The PDK used here is IHP SG13G2 with a modified .lib file: the timing, capacitance and power values were changed, while the .lef, .gds and wire RC files are unchanged. All results below are for the modified .lib, and differ from what the original PDK gives.

$ cat config.mk
export PLATFORM = ihp-sg13g2
export DESIGN_NAME = pl_stall_controller_flat
export DESIGN_NICKNAME = d
export VERILOG_FILES = /design/src/rtl/pl_ctrl_pkg.sv /design/src/rtl/pl_stall_controller_if.sv /design/src/rtl/pl_md_counter.sv /design/src/rtl/pl_stall_controller.sv /design/src/flat_wrapper.sv
export SDC_FILE = /design/constraint.sdc
export NUM_CORES = 1
export LEC_CHECK = 0
export BUFFER_PORTS_ARGS = -buffer_cell sg13g2_buf_2
export CORE_AREA = 35 35 98 101
export CTS_CLUSTER_SIZE = 6
export DETAILED_ROUTE_END_ITERATION = 6
export DIE_AREA = 0 0 133 136
export LIB_FILES = /design/modified/sg13g2_stdcell_typ_1p20V_25C.lib
export PLACE_DENSITY = 0.39
export SYNTH_ARGS = -nofsm -noshare
export SYNTH_HDL_FRONTEND = slang
export SYNTH_SLANG_ARGS = --single-unit
$ cat constraint.sdc
create_clock -name clk -period 2.8 [get_ports clk]
set_clock_uncertainty 0.1 [all_clocks]
set_input_delay 0.28 -clock clk [delete_from_list [all_inputs] [get_ports clk]]
set_output_delay 0.28 -clock clk [all_outputs]
set_load 0.005 [all_outputs]
$ cat src/rtl/pl_ctrl_pkg.sv
// pl_ctrl_pkg: state type and counter sizing shared by the stall controller slice
package pl_ctrl_pkg;
  typedef enum logic [1:0] {RUN, MD_BUSY, MEM_WAIT} pl_ctrl_state_t;
  function automatic int cnt_width(input int mult_lat, input int div_lat);
    int m;
    m = mult_lat > div_lat ? mult_lat : div_lat;
    return m > 2 ? $clog2(m) : 1;
  endfunction
endpackage

$ cat src/rtl/pl_stall_controller_if.sv
// pl_stall_controller_if: hazard inputs and pipeline-register controls of the stall controller
interface pl_stall_controller_if;
  logic load_use_hazard, branch_taken, ex_md_start, ex_md_is_div, mem_req, mem_ready;
  logic pc_write, IF_ID_write, ID_EX_write, EX_MEM_write;
  logic IF_ID_flush, ID_EX_flush, EX_MEM_flush, MEM_WB_flush, md_done;
  modport master (
    output load_use_hazard, branch_taken, ex_md_start, ex_md_is_div, mem_req, mem_ready,
    input pc_write, IF_ID_write, ID_EX_write, EX_MEM_write,
    input IF_ID_flush, ID_EX_flush, EX_MEM_flush, MEM_WB_flush, md_done
  );
  modport slave (
    input load_use_hazard, branch_taken, ex_md_start, ex_md_is_div, mem_req, mem_ready,
    output pc_write, IF_ID_write, ID_EX_write, EX_MEM_write,
    output IF_ID_flush, ID_EX_flush, EX_MEM_flush, MEM_WB_flush, md_done
  );
endinterface

$ cat src/rtl/pl_md_counter.sv
// pl_md_counter: loadable down-counter with zero flag tracking mult/div occupancy of EX
module pl_md_counter #(
  parameter int W = 5
) (
  input  logic         clk,
  input  logic         rst,
  input  logic         load,
  input  logic         dec,
  input  logic [W-1:0] load_val,
  output logic         zero
);
  logic [W-1:0] cnt;
  always_ff @(posedge clk) begin
    if (rst) cnt <= '0;
    else if (load) cnt <= load_val;
    else if (dec && cnt != '0) cnt <= cnt - W'(1);
  end
  assign zero = cnt == '0;
endmodule

$ cat src/rtl/pl_stall_controller.sv
// pl_stall_controller: prioritised stall/flush sequencer for the 5-stage pipeline
// Optional PL_CTRL_STATS_EN adds stall_cnt/flush_cnt statistics outputs.
import pl_ctrl_pkg::*;
module pl_stall_controller #(
  parameter int MULT_LAT = 4,
  parameter int DIV_LAT  = 32
) (
  input  logic                  clk,
  input  logic                  rst,
`ifdef PL_CTRL_STATS_EN
  output logic [31:0]           stall_cnt,
  output logic [31:0]           flush_cnt,
`endif
  pl_stall_controller_if.slave  s
);
  localparam int W = cnt_width(MULT_LAT, DIV_LAT);
  localparam logic [W-1:0] MULT_LD = W'(MULT_LAT - 2);
  localparam logic [W-1:0] DIV_LD  = W'(DIV_LAT - 2);
  pl_ctrl_state_t state, next;
  logic load, dec, zero;
  logic [W-1:0] load_val;
  always_ff @(posedge clk) begin
    if (rst) state <= RUN;
    else state <= next;
  end
  pl_md_counter #(.W(W)) u_cnt (
    .clk(clk), .rst(rst), .load(load), .dec(dec), .load_val(load_val), .zero(zero)
  );
  assign load_val = s.ex_md_is_div ? DIV_LD : MULT_LD;
  always_comb begin
    next = state;
    load = 1'b0;
    dec = 1'b0;
    {s.pc_write, s.IF_ID_write, s.ID_EX_write, s.EX_MEM_write} = 4'b1111;
    {s.IF_ID_flush, s.ID_EX_flush, s.EX_MEM_flush, s.MEM_WB_flush} = 4'b0000;
    s.md_done = 1'b0;
    if (rst) begin
      {s.IF_ID_flush, s.ID_EX_flush, s.EX_MEM_flush, s.MEM_WB_flush} = 4'b1111;
      next = RUN;
    end else begin
      unique case (state)
        RUN: begin
          if (s.mem_req && !s.mem_ready) begin
            {s.pc_write, s.IF_ID_write, s.ID_EX_write, s.EX_MEM_write} = 4'b0000;
            s.MEM_WB_flush = 1'b1;
            next = MEM_WAIT;
          end else if (s.ex_md_start) begin
            {s.pc_write, s.IF_ID_write, s.ID_EX_write} = 3'b000;
            s.EX_MEM_flush = 1'b1;
            load = 1'b1;
            next = MD_BUSY;
          end else if (s.load_use_hazard) begin
            {s.pc_write, s.IF_ID_write} = 2'b00;
            s.ID_EX_flush = 1'b1;
          end else if (s.branch_taken) begin
            s.IF_ID_flush = 1'b1;
          end
        end
        MEM_WAIT: begin
          if (!s.mem_ready) begin
            {s.pc_write, s.IF_ID_write, s.ID_EX_write, s.EX_MEM_write} = 4'b0000;
            s.MEM_WB_flush = 1'b1;
          end else if (s.ex_md_start) begin
            {s.pc_write, s.IF_ID_write, s.ID_EX_write} = 3'b000;
            s.EX_MEM_flush = 1'b1;
            load = 1'b1;
            next = MD_BUSY;
          end else begin
            next = RUN;
          end
        end
        MD_BUSY: begin
          if (!zero) begin
            {s.pc_write, s.IF_ID_write, s.ID_EX_write} = 3'b000;
            s.EX_MEM_flush = 1'b1;
            dec = 1'b1;
          end else begin
            s.md_done = 1'b1;
            next = RUN;
          end
        end
        default: next = RUN;
      endcase
    end
  end
`ifdef PL_CTRL_STATS_EN
  always_ff @(posedge clk) begin
    if (rst) begin
      stall_cnt <= '0;
      flush_cnt <= '0;
    end else begin
      stall_cnt <= stall_cnt + {31'd0, !s.pc_write};
      flush_cnt <= flush_cnt + {31'd0, s.IF_ID_flush};
    end
  end
`endif
endmodule

$ cat src/flat_wrapper.sv
// flat-port wrapper written by rule: the top's interface ports become plain ports
module pl_stall_controller_flat 
#(
  parameter int MULT_LAT = 4,
  parameter int DIV_LAT  = 32
)
  (clk, rst, s_load_use_hazard, s_branch_taken, s_ex_md_start, s_ex_md_is_div, s_mem_req, s_mem_ready, s_pc_write, s_IF_ID_write, s_ID_EX_write, s_EX_MEM_write, s_IF_ID_flush, s_ID_EX_flush, s_EX_MEM_flush, s_MEM_WB_flush, s_md_done);
  pl_stall_controller_if s_i ();
  input  logic clk;
  input  logic rst;
  input wire logic [$bits(s_i.load_use_hazard)-1:0] s_load_use_hazard;
  input wire logic [$bits(s_i.branch_taken)-1:0] s_branch_taken;
  input wire logic [$bits(s_i.ex_md_start)-1:0] s_ex_md_start;
  input wire logic [$bits(s_i.ex_md_is_div)-1:0] s_ex_md_is_div;
  input wire logic [$bits(s_i.mem_req)-1:0] s_mem_req;
  input wire logic [$bits(s_i.mem_ready)-1:0] s_mem_ready;
  output wire logic [$bits(s_i.pc_write)-1:0] s_pc_write;
  output wire logic [$bits(s_i.IF_ID_write)-1:0] s_IF_ID_write;
  output wire logic [$bits(s_i.ID_EX_write)-1:0] s_ID_EX_write;
  output wire logic [$bits(s_i.EX_MEM_write)-1:0] s_EX_MEM_write;
  output wire logic [$bits(s_i.IF_ID_flush)-1:0] s_IF_ID_flush;
  output wire logic [$bits(s_i.ID_EX_flush)-1:0] s_ID_EX_flush;
  output wire logic [$bits(s_i.EX_MEM_flush)-1:0] s_EX_MEM_flush;
  output wire logic [$bits(s_i.MEM_WB_flush)-1:0] s_MEM_WB_flush;
  output wire logic [$bits(s_i.md_done)-1:0] s_md_done;
  assign s_i.load_use_hazard = s_load_use_hazard;
  assign s_i.branch_taken = s_branch_taken;
  assign s_i.ex_md_start = s_ex_md_start;
  assign s_i.ex_md_is_div = s_ex_md_is_div;
  assign s_i.mem_req = s_mem_req;
  assign s_i.mem_ready = s_mem_ready;
  assign s_pc_write = s_i.pc_write;
  assign s_IF_ID_write = s_i.IF_ID_write;
  assign s_ID_EX_write = s_i.ID_EX_write;
  assign s_EX_MEM_write = s_i.EX_MEM_write;
  assign s_IF_ID_flush = s_i.IF_ID_flush;
  assign s_ID_EX_flush = s_i.ID_EX_flush;
  assign s_EX_MEM_flush = s_i.EX_MEM_flush;
  assign s_MEM_WB_flush = s_i.MEM_WB_flush;
  assign s_md_done = s_i.md_done;
  pl_stall_controller #(.MULT_LAT(MULT_LAT), .DIV_LAT(DIV_LAT)) u_core (.clk(clk), .rst(rst), .s(s_i));
endmodule
$ cat ihp-sg13g2_excerpts/config.mk
# Excerpt of ihp-sg13g2/config.mk
# The design's config.mk overrides what is set with ?=.
export DONT_USE_CELLS += \
sg13g2_lgcp_1 \
sg13g2_sighold \
sg13g2_slgcp_1 \
sg13g2_dfrbp_2
export MIN_ROUTING_LAYER    ?= Metal2
export MAX_ROUTING_LAYER    ?= Metal5
$ cat ihp-sg13g2_excerpts/tech.lef
# Excerpt of ihp-sg13g2/lef/sg13g2_tech.lef
LAYER Metal2
  TYPE ROUTING ;
  DIRECTION VERTICAL ;
  PITCH 0.48 ;
  WIDTH 0.20 ;
END Metal2
LAYER Metal3
  TYPE ROUTING ;
  DIRECTION HORIZONTAL ;
  PITCH 0.42 ;
  WIDTH 0.20 ;
END Metal3
LAYER Metal4
  TYPE ROUTING ;
  DIRECTION VERTICAL ;
  PITCH 0.48 ;
  WIDTH 0.20 ;
END Metal4
LAYER Metal5
  TYPE ROUTING ;
  DIRECTION HORIZONTAL ;
  PITCH 0.42 ;
  WIDTH 0.20 ;
END Metal5
# Excerpt of ihp-sg13g2/lef/sg13g2_stdcell.lef
SITE CoreSite
  CLASS CORE ;
  SIZE 0.48 BY 3.78 ;
END CoreSite
$ cat ihp-sg13g2_excerpts/setRC.tcl
# Excerpt of ihp-sg13g2/setRC.tcl
# kohm/um and pF/um, for estimates until the routed wires are extracted.
set_layer_rc -layer Metal2 -resistance 2.53519E-03 -capacitance 1.69121E-04
set_layer_rc -layer Metal3 -resistance 1.54329E-03 -capacitance 1.82832E-04
set_layer_rc -layer Metal4 -resistance 6.31424E-04 -capacitance 1.66454E-04
set_layer_rc -layer Metal5 -resistance 6.84051E-04 -capacitance 8.57431E-05
set_wire_rc -signal -resistance 2.07259E-03 -capacitance 1.73072E-04
set_wire_rc -clock -resistance 2.48603E-03 -capacitance 1.44812E-04
$ cat ihp-sg13g2_excerpts/modified/cells.lib
/* modified .lib: these are not the original PDK's values */
/* An excerpt, not the whole library; the values are the modified ones that the flow read. Cells:
   for some kinds of gate, the type with the most total area after synthesis. Some cells of the
   worst setup path after synthesis are included. Delay tables are given for some arcs of that path,
   cut to the rows and columns near its slews and loads. Of an arc's conditions, only those that set
   its delay on the path are kept. The other tables are samples, cut to their first index points.
   Other cells, attributes and tables are omitted. */
/* /design/modified/sg13g2_stdcell_typ_1p20V_25C.lib (modified) */
library (sg13g2_stdcell_typ_1p20V_25C) {
  delay_model : table_lookup;
  capacitive_load_unit (1,pf);
  leakage_power_unit : "1pW";
  time_unit : "1ns";
  voltage_unit : "1V";
  nom_voltage : 1.2;
  power_lut_template (POWER_7x7ds1) {
    variable_1 : input_transition_time;
    variable_2 : total_output_net_capacitance;
  }
  lu_table_template (TIMING_DELAY_7x7ds1) {
    variable_1 : input_net_transition;
    variable_2 : total_output_net_capacitance;
  }
  power_lut_template (passive_POWER_7x1ds1) {
    variable_1 : input_transition_time;
  }
  cell (sg13g2_a21o_1) {
    area : 12.7008;
    pin (X) {
      direction : "output";
      function : "((A1*A2)+B1)";
      timing () {
        related_pin : "A2";
        timing_sense : positive_unate;
        timing_type : combinational;
        when : "!B1";
        cell_rise (TIMING_DELAY_7x7ds1) {
          index_1 ("0.0186, 0.0966");
          index_2 ("0.001, 0.0234, 0.039");
          values ( \
            "0.134659, 0.246892, 0.316701", \
            "0.187478, 0.300386, 0.37019" \
          );
        }
      }
    }
    pin (A1) {
      direction : "input";
      capacitance : 0.00250017;
      rise_capacitance : 0.00249318;
      fall_capacitance : 0.00250717;
    }
    pin (A2) {
      direction : "input";
      capacitance : 0.00258275;
      rise_capacitance : 0.00262328;
      fall_capacitance : 0.00254222;
    }
    pin (B1) {
      direction : "input";
      capacitance : 0.0024211;
      rise_capacitance : 0.00248028;
      fall_capacitance : 0.00236193;
    }
  }
  cell (sg13g2_a21oi_1) {
    area : 9.072;
    cell_leakage_power : 157.978;
    pin (Y) {
      direction : "output";
      function : "!((A1*A2)+B1)";
      internal_power () {
        related_pin : "B1";
        rise_power (POWER_7x7ds1) {
          index_1 ("0.0186, 0.0966, 0.174");
          index_2 ("0.001, 0.0234, 0.039");
          values ( \
            "0.00268983, 0.00322651, 0.003177", \
            "0.00261853, 0.00292801, 0.00298562", \
            "0.00280324, 0.0028362, 0.00290756" \
          );
        }
      }
    }
    pin (A1) {
      direction : "input";
      capacitance : 0.00277281;
      rise_capacitance : 0.00274705;
      fall_capacitance : 0.00279857;
    }
    pin (A2) {
      direction : "input";
      capacitance : 0.00280553;
      rise_capacitance : 0.00284815;
      fall_capacitance : 0.00276291;
    }
    pin (B1) {
      direction : "input";
      capacitance : 0.00264803;
      rise_capacitance : 0.0027129;
      fall_capacitance : 0.00258317;
    }
  }
  cell (sg13g2_buf_1) {
    area : 7.2576;
    cell_leakage_power : 234.975;
    pin (X) {
      direction : "output";
      function : "A";
      timing () {
        related_pin : "A";
        timing_sense : positive_unate;
        timing_type : combinational;
        cell_rise (TIMING_DELAY_7x7ds1) {
          index_1 ("0.0186, 0.0966");
          index_2 ("0.001, 0.0234, 0.039");
          values ( \
            "0.0506949, 0.117621, 0.162069", \
            "0.0846338, 0.152213, 0.196733" \
          );
        }
      }
    }
    pin (A) {
      direction : "input";
      capacitance : 0.00172018;
      rise_capacitance : 0.00174247;
      fall_capacitance : 0.00169788;
    }
  }
  cell (sg13g2_dfrbpq_1) {
    area : 48.9888;
    cell_leakage_power : 1107.82;
    pin (Q) {
      direction : "output";
      function : "IQ";
      timing () {
        related_pin : "CLK";
        timing_sense : non_unate;
        timing_type : rising_edge;
        cell_fall (TIMING_DELAY_7x7ds1) {
          index_1 ("0.0186, 0.0966");
          index_2 ("0.001, 0.0234");
          values ( \
            "0.24377, 0.330406", \
            "0.303193, 0.390028" \
          );
        }
      }
    }
    pin (CLK) {
      direction : "input";
      capacitance : 0.00249271;
      rise_capacitance : 0.00267242;
      fall_capacitance : 0.00228306;
      internal_power () {
        rise_power (passive_POWER_7x1ds1) {
          index_1 ("0.0186, 0.0966");
          values ( \
            "0.0123724, 0.0119398" \
          );
        }
      }
    }
    pin (D) {
      direction : "input";
      capacitance : 0.00127766;
      rise_capacitance : 0.00126858;
      fall_capacitance : 0.00128675;
    }
    pin (RESET_B) {
      direction : "input";
      capacitance : 0.00457799;
      rise_capacitance : 0.00458693;
      fall_capacitance : 0.00457054;
    }
    ff (IQ,IQN) {
      clear : "RESET_B'";
      clocked_on : "CLK";
      next_state : "D";
    }
  }
  cell (sg13g2_inv_1) {
    area : 5.4432;
    cell_leakage_power : 144.277;
    pin (Y) {
      direction : "output";
      function : "!(A)";
      timing () {
        related_pin : "A";
        timing_sense : negative_unate;
        timing_type : combinational;
        cell_rise (TIMING_DELAY_7x7ds1) {
          index_1 ("0.0186, 0.0966, 0.174");
          index_2 ("0.001, 0.0234, 0.039");
          values ( \
            "0.0211816, 0.0874438, 0.131981", \
            "0.0410284, 0.1312, 0.177512", \
            "0.0509431, 0.165861, 0.217574" \
          );
        }
      }
    }
    pin (A) {
      direction : "input";
      capacitance : 0.00249468;
      rise_capacitance : 0.0025397;
      fall_capacitance : 0.00244967;
    }
  }
  cell (sg13g2_nand2b_1) {
    area : 9.072;
    cell_leakage_power : 338.265;
    pin (Y) {
      direction : "output";
      function : "!(!A_N*B)";
      timing () {
        related_pin : "A_N";
        timing_sense : positive_unate;
        timing_type : combinational;
        cell_rise (TIMING_DELAY_7x7ds1) {
          index_1 ("0.0186, 0.0966, 0.174");
          index_2 ("0.001, 0.0234, 0.039");
          values ( \
            "0.0526108, 0.118739, 0.162695", \
            "0.0862955, 0.153, 0.197145", \
            "0.10754, 0.174854, 0.21893" \
          );
        }
      }
    }
    pin (A_N) {
      direction : "input";
      capacitance : 0.00181617;
      rise_capacitance : 0.0018404;
      fall_capacitance : 0.00179193;
    }
    pin (B) {
      direction : "input";
      capacitance : 0.00245055;
      rise_capacitance : 0.00254641;
      fall_capacitance : 0.0023547;
    }
  }
  cell (sg13g2_nor2_1) {
    area : 7.2576;
    pin (Y) {
      direction : "output";
      function : "!(A+B)";
      timing () {
        related_pin : "B";
        timing_sense : negative_unate;
        timing_type : combinational;
        cell_rise (TIMING_DELAY_7x7ds1) {
          index_1 ("0.0186, 0.0966");
          index_2 ("0.001, 0.0234");
          values ( \
            "0.0524567, 0.248468", \
            "0.0863111, 0.300718" \
          );
        }
      }
    }
    pin (A) {
      direction : "input";
      capacitance : 0.00252376;
      rise_capacitance : 0.00250011;
      fall_capacitance : 0.00254742;
    }
    pin (B) {
      direction : "input";
      capacitance : 0.00242282;
      rise_capacitance : 0.002484;
      fall_capacitance : 0.00236163;
    }
  }
  cell (sg13g2_nor3_1) {
    area : 9.072;
    cell_leakage_power : 208.234;
    pin (Y) {
      direction : "output";
      function : "!(A+B+C)";
      timing () {
        related_pin : "B";
        timing_sense : negative_unate;
        timing_type : combinational;
        cell_rise (TIMING_DELAY_7x7ds1) {
          index_1 ("0.0966, 0.174, 0.3294");
          index_2 ("0.001, 0.0234");
          values ( \
            "0.142795, 0.442363", \
            "0.166386, 0.481197", \
            "0.197493, 0.555334" \
          );
        }
      }
    }
    pin (A) {
      direction : "input";
      capacitance : 0.00249911;
      rise_capacitance : 0.00246521;
      fall_capacitance : 0.00253301;
    }
    pin (B) {
      direction : "input";
      capacitance : 0.00250848;
      rise_capacitance : 0.0025005;
      fall_capacitance : 0.00251646;
    }
    pin (C) {
      direction : "input";
      capacitance : 0.00240597;
      rise_capacitance : 0.00247023;
      fall_capacitance : 0.00234171;
    }
  }
  cell (sg13g2_o21ai_1) {
    area : 9.072;
    cell_leakage_power : 172.23;
    pin (Y) {
      direction : "output";
      function : "!((A1+A2)*B1)";
      timing () {
        related_pin : "B1";
        timing_sense : negative_unate;
        timing_type : combinational;
        when : "(!A1 * A2)";
        cell_fall (TIMING_DELAY_7x7ds1) {
          index_1 ("0.0966, 0.174");
          index_2 ("0.001, 0.0234");
          values ( \
            "0.0456736, 0.146765", \
            "0.0554973, 0.176806" \
          );
        }
      }
      internal_power () {
        related_pin : "B1";
        rise_power (POWER_7x7ds1) {
          index_1 ("0.0186, 0.0966, 0.174");
          index_2 ("0.001, 0.0234");
          values ( \
            "0.00144996, 0.00188966", \
            "0.00131865, 0.00168758", \
            "0.0014456, 0.00156373" \
          );
        }
      }
    }
    pin (A1) {
      direction : "input";
      capacitance : 0.00242752;
      rise_capacitance : 0.00249421;
      fall_capacitance : 0.00236082;
    }
    pin (A2) {
      direction : "input";
      capacitance : 0.00240523;
      rise_capacitance : 0.00253983;
      fall_capacitance : 0.00227064;
    }
    pin (B1) {
      direction : "input";
      capacitance : 0.00231093;
      rise_capacitance : 0.00237573;
      fall_capacitance : 0.00224614;
    }
  }
  cell (sg13g2_or2_1) {
    area : 9.072;
    cell_leakage_power : 264.258;
    pin (X) {
      direction : "output";
      function : "(A+B)";
      timing () {
        related_pin : "A";
        timing_sense : positive_unate;
        timing_type : combinational;
        cell_rise (TIMING_DELAY_7x7ds1) {
          index_1 ("0.0186, 0.0966, 0.174");
          index_2 ("0.001, 0.0234");
          values ( \
            "0.060876, 0.132128", \
            "0.101013, 0.17283", \
            "0.126897, 0.199653" \
          );
        }
      }
    }
    pin (A) {
      direction : "input";
      capacitance : 0.00190094;
      rise_capacitance : 0.00189366;
      fall_capacitance : 0.00190821;
    }
    pin (B) {
      direction : "input";
      capacitance : 0.00176878;
      rise_capacitance : 0.0018087;
      fall_capacitance : 0.00172886;
    }
  }
  cell (sg13g2_tiehi) {
    area : 7.2576;
    cell_leakage_power : 121.358;
    pin (L_HI) {
      direction : "output";
      function : "1";
    }
  }
  cell (sg13g2_xnor2_1) {
    area : 14.5152;
    cell_leakage_power : 514.185;
    pin (Y) {
      direction : "output";
      function : "!(A^B)";
      timing () {
        related_pin : "A";
        timing_sense : non_unate;
        timing_type : combinational;
        cell_rise (TIMING_DELAY_7x7ds1) {
          index_1 ("0.0186, 0.0966");
          index_2 ("0.001, 0.0234");
          values ( \
            "0.055484, 0.190143", \
            "0.0835766, 0.222955" \
          );
        }
      }
    }
    pin (A) {
      direction : "input";
      capacitance : 0.00550935;
      rise_capacitance : 0.00554188;
      fall_capacitance : 0.00547683;
    }
    pin (B) {
      direction : "input";
      capacitance : 0.00498654;
      rise_capacitance : 0.00500742;
      fall_capacitance : 0.00496567;
    }
  }
}
The following results are with the modified .lib, not the original.
==> Use of the excerpt's cells after synthesis <==
{ "synth_cells_by_type": {"columns": ["cell", "count", "total_area_um2"], "rows": [
  ["dfrbpq_1", 7, 342.9],
  ["o21ai_1", 8, 72.6],
  ["a21oi_1", 6, 54.4],
  ["nor3_1", 5, 45.4],
  ["nor2_1", 5, 36.3],
  ["nand2b_1", 3, 27.2],
  ["or2_1", 3, 27.2],
  ["inv_1", 4, 21.8],
  ["buf_1", 2, 14.5],
  ["xnor2_1", 1, 14.5],
  ["a21o_1", 1, 12.7],
  ["tiehi", 1, 7.3],
  ["other types (9)", 15, 163.3],
  ["total", 61, 840.1]
]} }

==> Cell delays on the worst setup path before layout <==
No wires, ideal clock.
{ "synth_path_start": {"path_kind": "register to output", "launch_clock_arrival_ns": 0.0000} }
{ "synth_path_arcs": {"columns": ["cell", "arc", "edges", "input_transition_ns", "fanout", "load_pF", "cell_delay_ns", "out_arrival_ns"], "rows": [
  ["dfrbpq_1", "CLK->Q", "rise->fall", 0.0000, 7, 0.0189, 0.2988, 0.2988],
  ["nor3_1", "B->Y", "fall->rise", 0.1040, 1, 0.0024, 0.1636, 0.4624],
  ["o21ai_1", "B1->Y", "rise->fall", 0.1155, 3, 0.0070, 0.0764, 0.5388],
  ["nor2_1", "B->Y", "fall->rise", 0.0606, 2, 0.0045, 0.1030, 0.6418],
  ["a21o_1", "A2->X", "rise->rise", 0.0938, 1, 0.0050, 0.2057, 0.8476]
]} }
{ "synth_capture": {"arrival_ns": 0.8476, "t_required_ns": 2.4200, "path_slack_ns": 1.5724} }

The following results are with the modified .lib, not the original.
==> summary.txt <==
Global routing
  • Gr usage total: 1.58%
  • Initial antenna violation count: 0
  • Total grt overflow: 0
  • Vias in the first global route: 470
  • Global-route wire length before repair: 3010 um
  • Largest net degree at the start of global routing: 9

Place
  • GPL Wtd Cong: 0.477
  • Post-place setup slack: 1.37 ns
  • Dpl cells: 82
  • Number of port buffers: 16
  • Final HPWL DP: 1730 um

Cells and area
  • Final #Nets: 95
  • Fin cells: 86
  • ANT cells: 0
  • Share of layout cells above drive strength 1: 26.7%
  • Post-route core utilization: 27.7%
  • Area delta synth->final: 25.5%

Worst setup path
  • Slowest CP cell: dfrbpq_1
  • Crit-path cells: nor3_1 > o21ai_1 > nor2_1 > a21o_1 > buf_2
  • Register-to-register setup slack: 1.34 ns
  • CP max FO: 7
  • Critical path's top delay family: flip-flops
  • Required time at the worst-slack endpoint: 2.42 ns
  • Critical Path Sink Type: output pin
  • CP Class: flop to output pin
  • Crit path launch type: flop
  • Slowest stage delay, CP: 0.36 ns
  • WP data arrival: 1.19 ns
  • WP buf/inv: 1

Route
  • DR vias: 441
  • Drt pass-1 iters: 4
  • WL per Instance: 23.4 um
  • Initial DRC Count: 23
  • DRC: 0
  • Antenna Nets Post-Route: 0
  • WL final: 2010 um
  • Vias per inst: 5.13

CTS
  • TritonCTS Sinks: 7
  • Postcts setup bufs: 0
  • Post-CTS Resized: 0
  • Clk buf depth: 2
  • Clock latency on the worst-skew pair: 0.15 ns
  • Clk Tree Root Cell: buf_2
  • Hold buffers post-CTS: 0
  • Num CTS Buffers: 3
  • Clk slew on worst S/H paths: 0.05 ns
  • TritonCTS clock tree: done
  • # H-tree levels: 1

STA
  • Final setup viols: 0
  • Slew HR: 86.8%
  • FMAX: 635 MHz
  • Worst Max-Slew Pin Slew: 0.331 ns
  • Crit share post-route: 56.2%
  • Fin Setup TNS: 0 ns
  • Max-fanout violation count: 0
  • Final slew viol count: 0
  • PnR worst setup slack: 1.23 ns
  • Final hold vios: 0
  • Fin crit period: 1.57 ns
  • RSZ-0062 raised after global routing: false

Logic synthesis
  • Top_reg_cell synth: dfrbpq_1
  • Post-synth top cells: 8 x o21ai_1, 7 x dfrbpq_1, 6 x a21oi_1, 5 x nor2_1, 5 x nor3_1
  • Leading cell type by number of instances after synthesis: o21ai_1
  • Top cells by area, synth: dfrbpq_1 41%, o21ai_1 8.6%, a21oi_1 6.5%
  • #FFs+latches synth: 7
  • Area share of the largest cell type after synthesis: 40.8%
  • Unique masters post-synth: 21
  • Seq/Total Area, Yosys: 40.8%
  • Cells after Synth: 61
  • YS warnings: 1
  • Post-synth top area cell: dfrbpq_1
  • Synthesized area: 840 sq um
  • Avg Cell Area, Syn: 13.8 sq um

Power
  • Power Dens Cells: 255 mW/mm^2
  • Leak Pwr: 362 nW
  • Total power: 0.269 mW
  • VDD IR max: 2.18 mV

Floorplanning
  • Num rows: 16
  • Die area: 0.0181 sq mm
  • # IOs: 17
  • Die Span Y: 136 um
  • Total core area: 0.00380 sq mm
  • Starting Density: 22.1%
  • Die Wd: 133 um
  • # Taps: 0

Run
  • Maxcap violations: 0

Status
  • Outcome: finished clean

Worst hold path
  • Hold/Removal Path Class: primary input to flop
-- stage by stage --
step / instance area (sq um) / hold slack (ns)
after floorplan: 884 / 0.265
after global placement: 1020 / 0.375
after detailed placement: 1020 / 0.364
after CTS: 1050 / 0.214
after global routing: 1050 / 0.230
final: 1050 / 0.220
-- layer usage --
layer | share of wire, % | wire length [um] | vias up | GRT usage (%)
Metal5 | 0 | 0 | - | 0
Metal4 | 0 | 0 | 0 | 0
Metal3 | 38 | 756 | 0 | 2.48
Metal2 | 62 | 1260 | 183 | 4.03
Metal1 | - | - | 258 | -
-- cells in the final DEF, fill, tap and decap left out, types with 2 or more instances in the layout --
| cell | count |
|---|---|
| nand3_1 | 2 |
| inv_1 | 5 |
| nor4_1 | 2 |
| nand2_1 | 3 |
| dfrbpq_1 | 7 |
| nor2b_1 | 3 |
| nor2_1 | 5 |
| a21oi_1 | 6 |
| tiehi | 7 |
| buf_2 | 19 |
| nor3_1 | 5 |
| o21ai_1 | 8 |
| nand2b_1 | 3 |
| or2_1 | 3 |
-- worst min-delay path, delay by kind of cell --
kind / cells / cell delay [ns]
buffers and inverters: 1 / 0.06
AO/OA/AOI/OAI: 1 / 0.04
AND/OR/NAND/NOR: 1 / 0.03
-- registers in the layout (all words and copies together), names as in the netlist --
register and count:
u_core.state 2, u_core.u_cnt.cnt 5
-- area by class of cell --
type	count	area, sq um
clock buffer	3	27.2
fill	279	2750
multi-input combinational	47	454
sequential	7	343
clock inverter	1	5.44
timing repair buffer	17	152
tie	7	50.8
inverter	4	21.8
-- report_power, final --
group / switching [mW] / internal [mW]
registers: 0.00563 / 0.162
clock network: 0.0223 / 0.0307
logic: 0.0210 / 0.0264
total: 0.0489 / 0.219
-- cells by family after synthesis --
group / count (synthesis) / share of synthesized area, %
compound gates: 15 / 16.6
xor+xnor: 1 / 1.73
buf+inv: 6 / 4.32
flops: 7 / 40.8
other cells: 1 / 0.864
simple gates: 31 / 35.6
-- final timing paths --
path	from	to	cells past startpoint
setup / recovery	u_core.state[0]	s_IF_ID_flush	5
hold / removal	s_ex_md_is_div	u_core.u_cnt.cnt[4]	3
setup reg to reg	u_core.state[0]	u_core.u_cnt.cnt[3]	5
hold reg to reg	u_core.u_cnt.cnt[4]	u_core.u_cnt.cnt[4]	2
No activity file was read; power rests on OpenSTA's default activity.
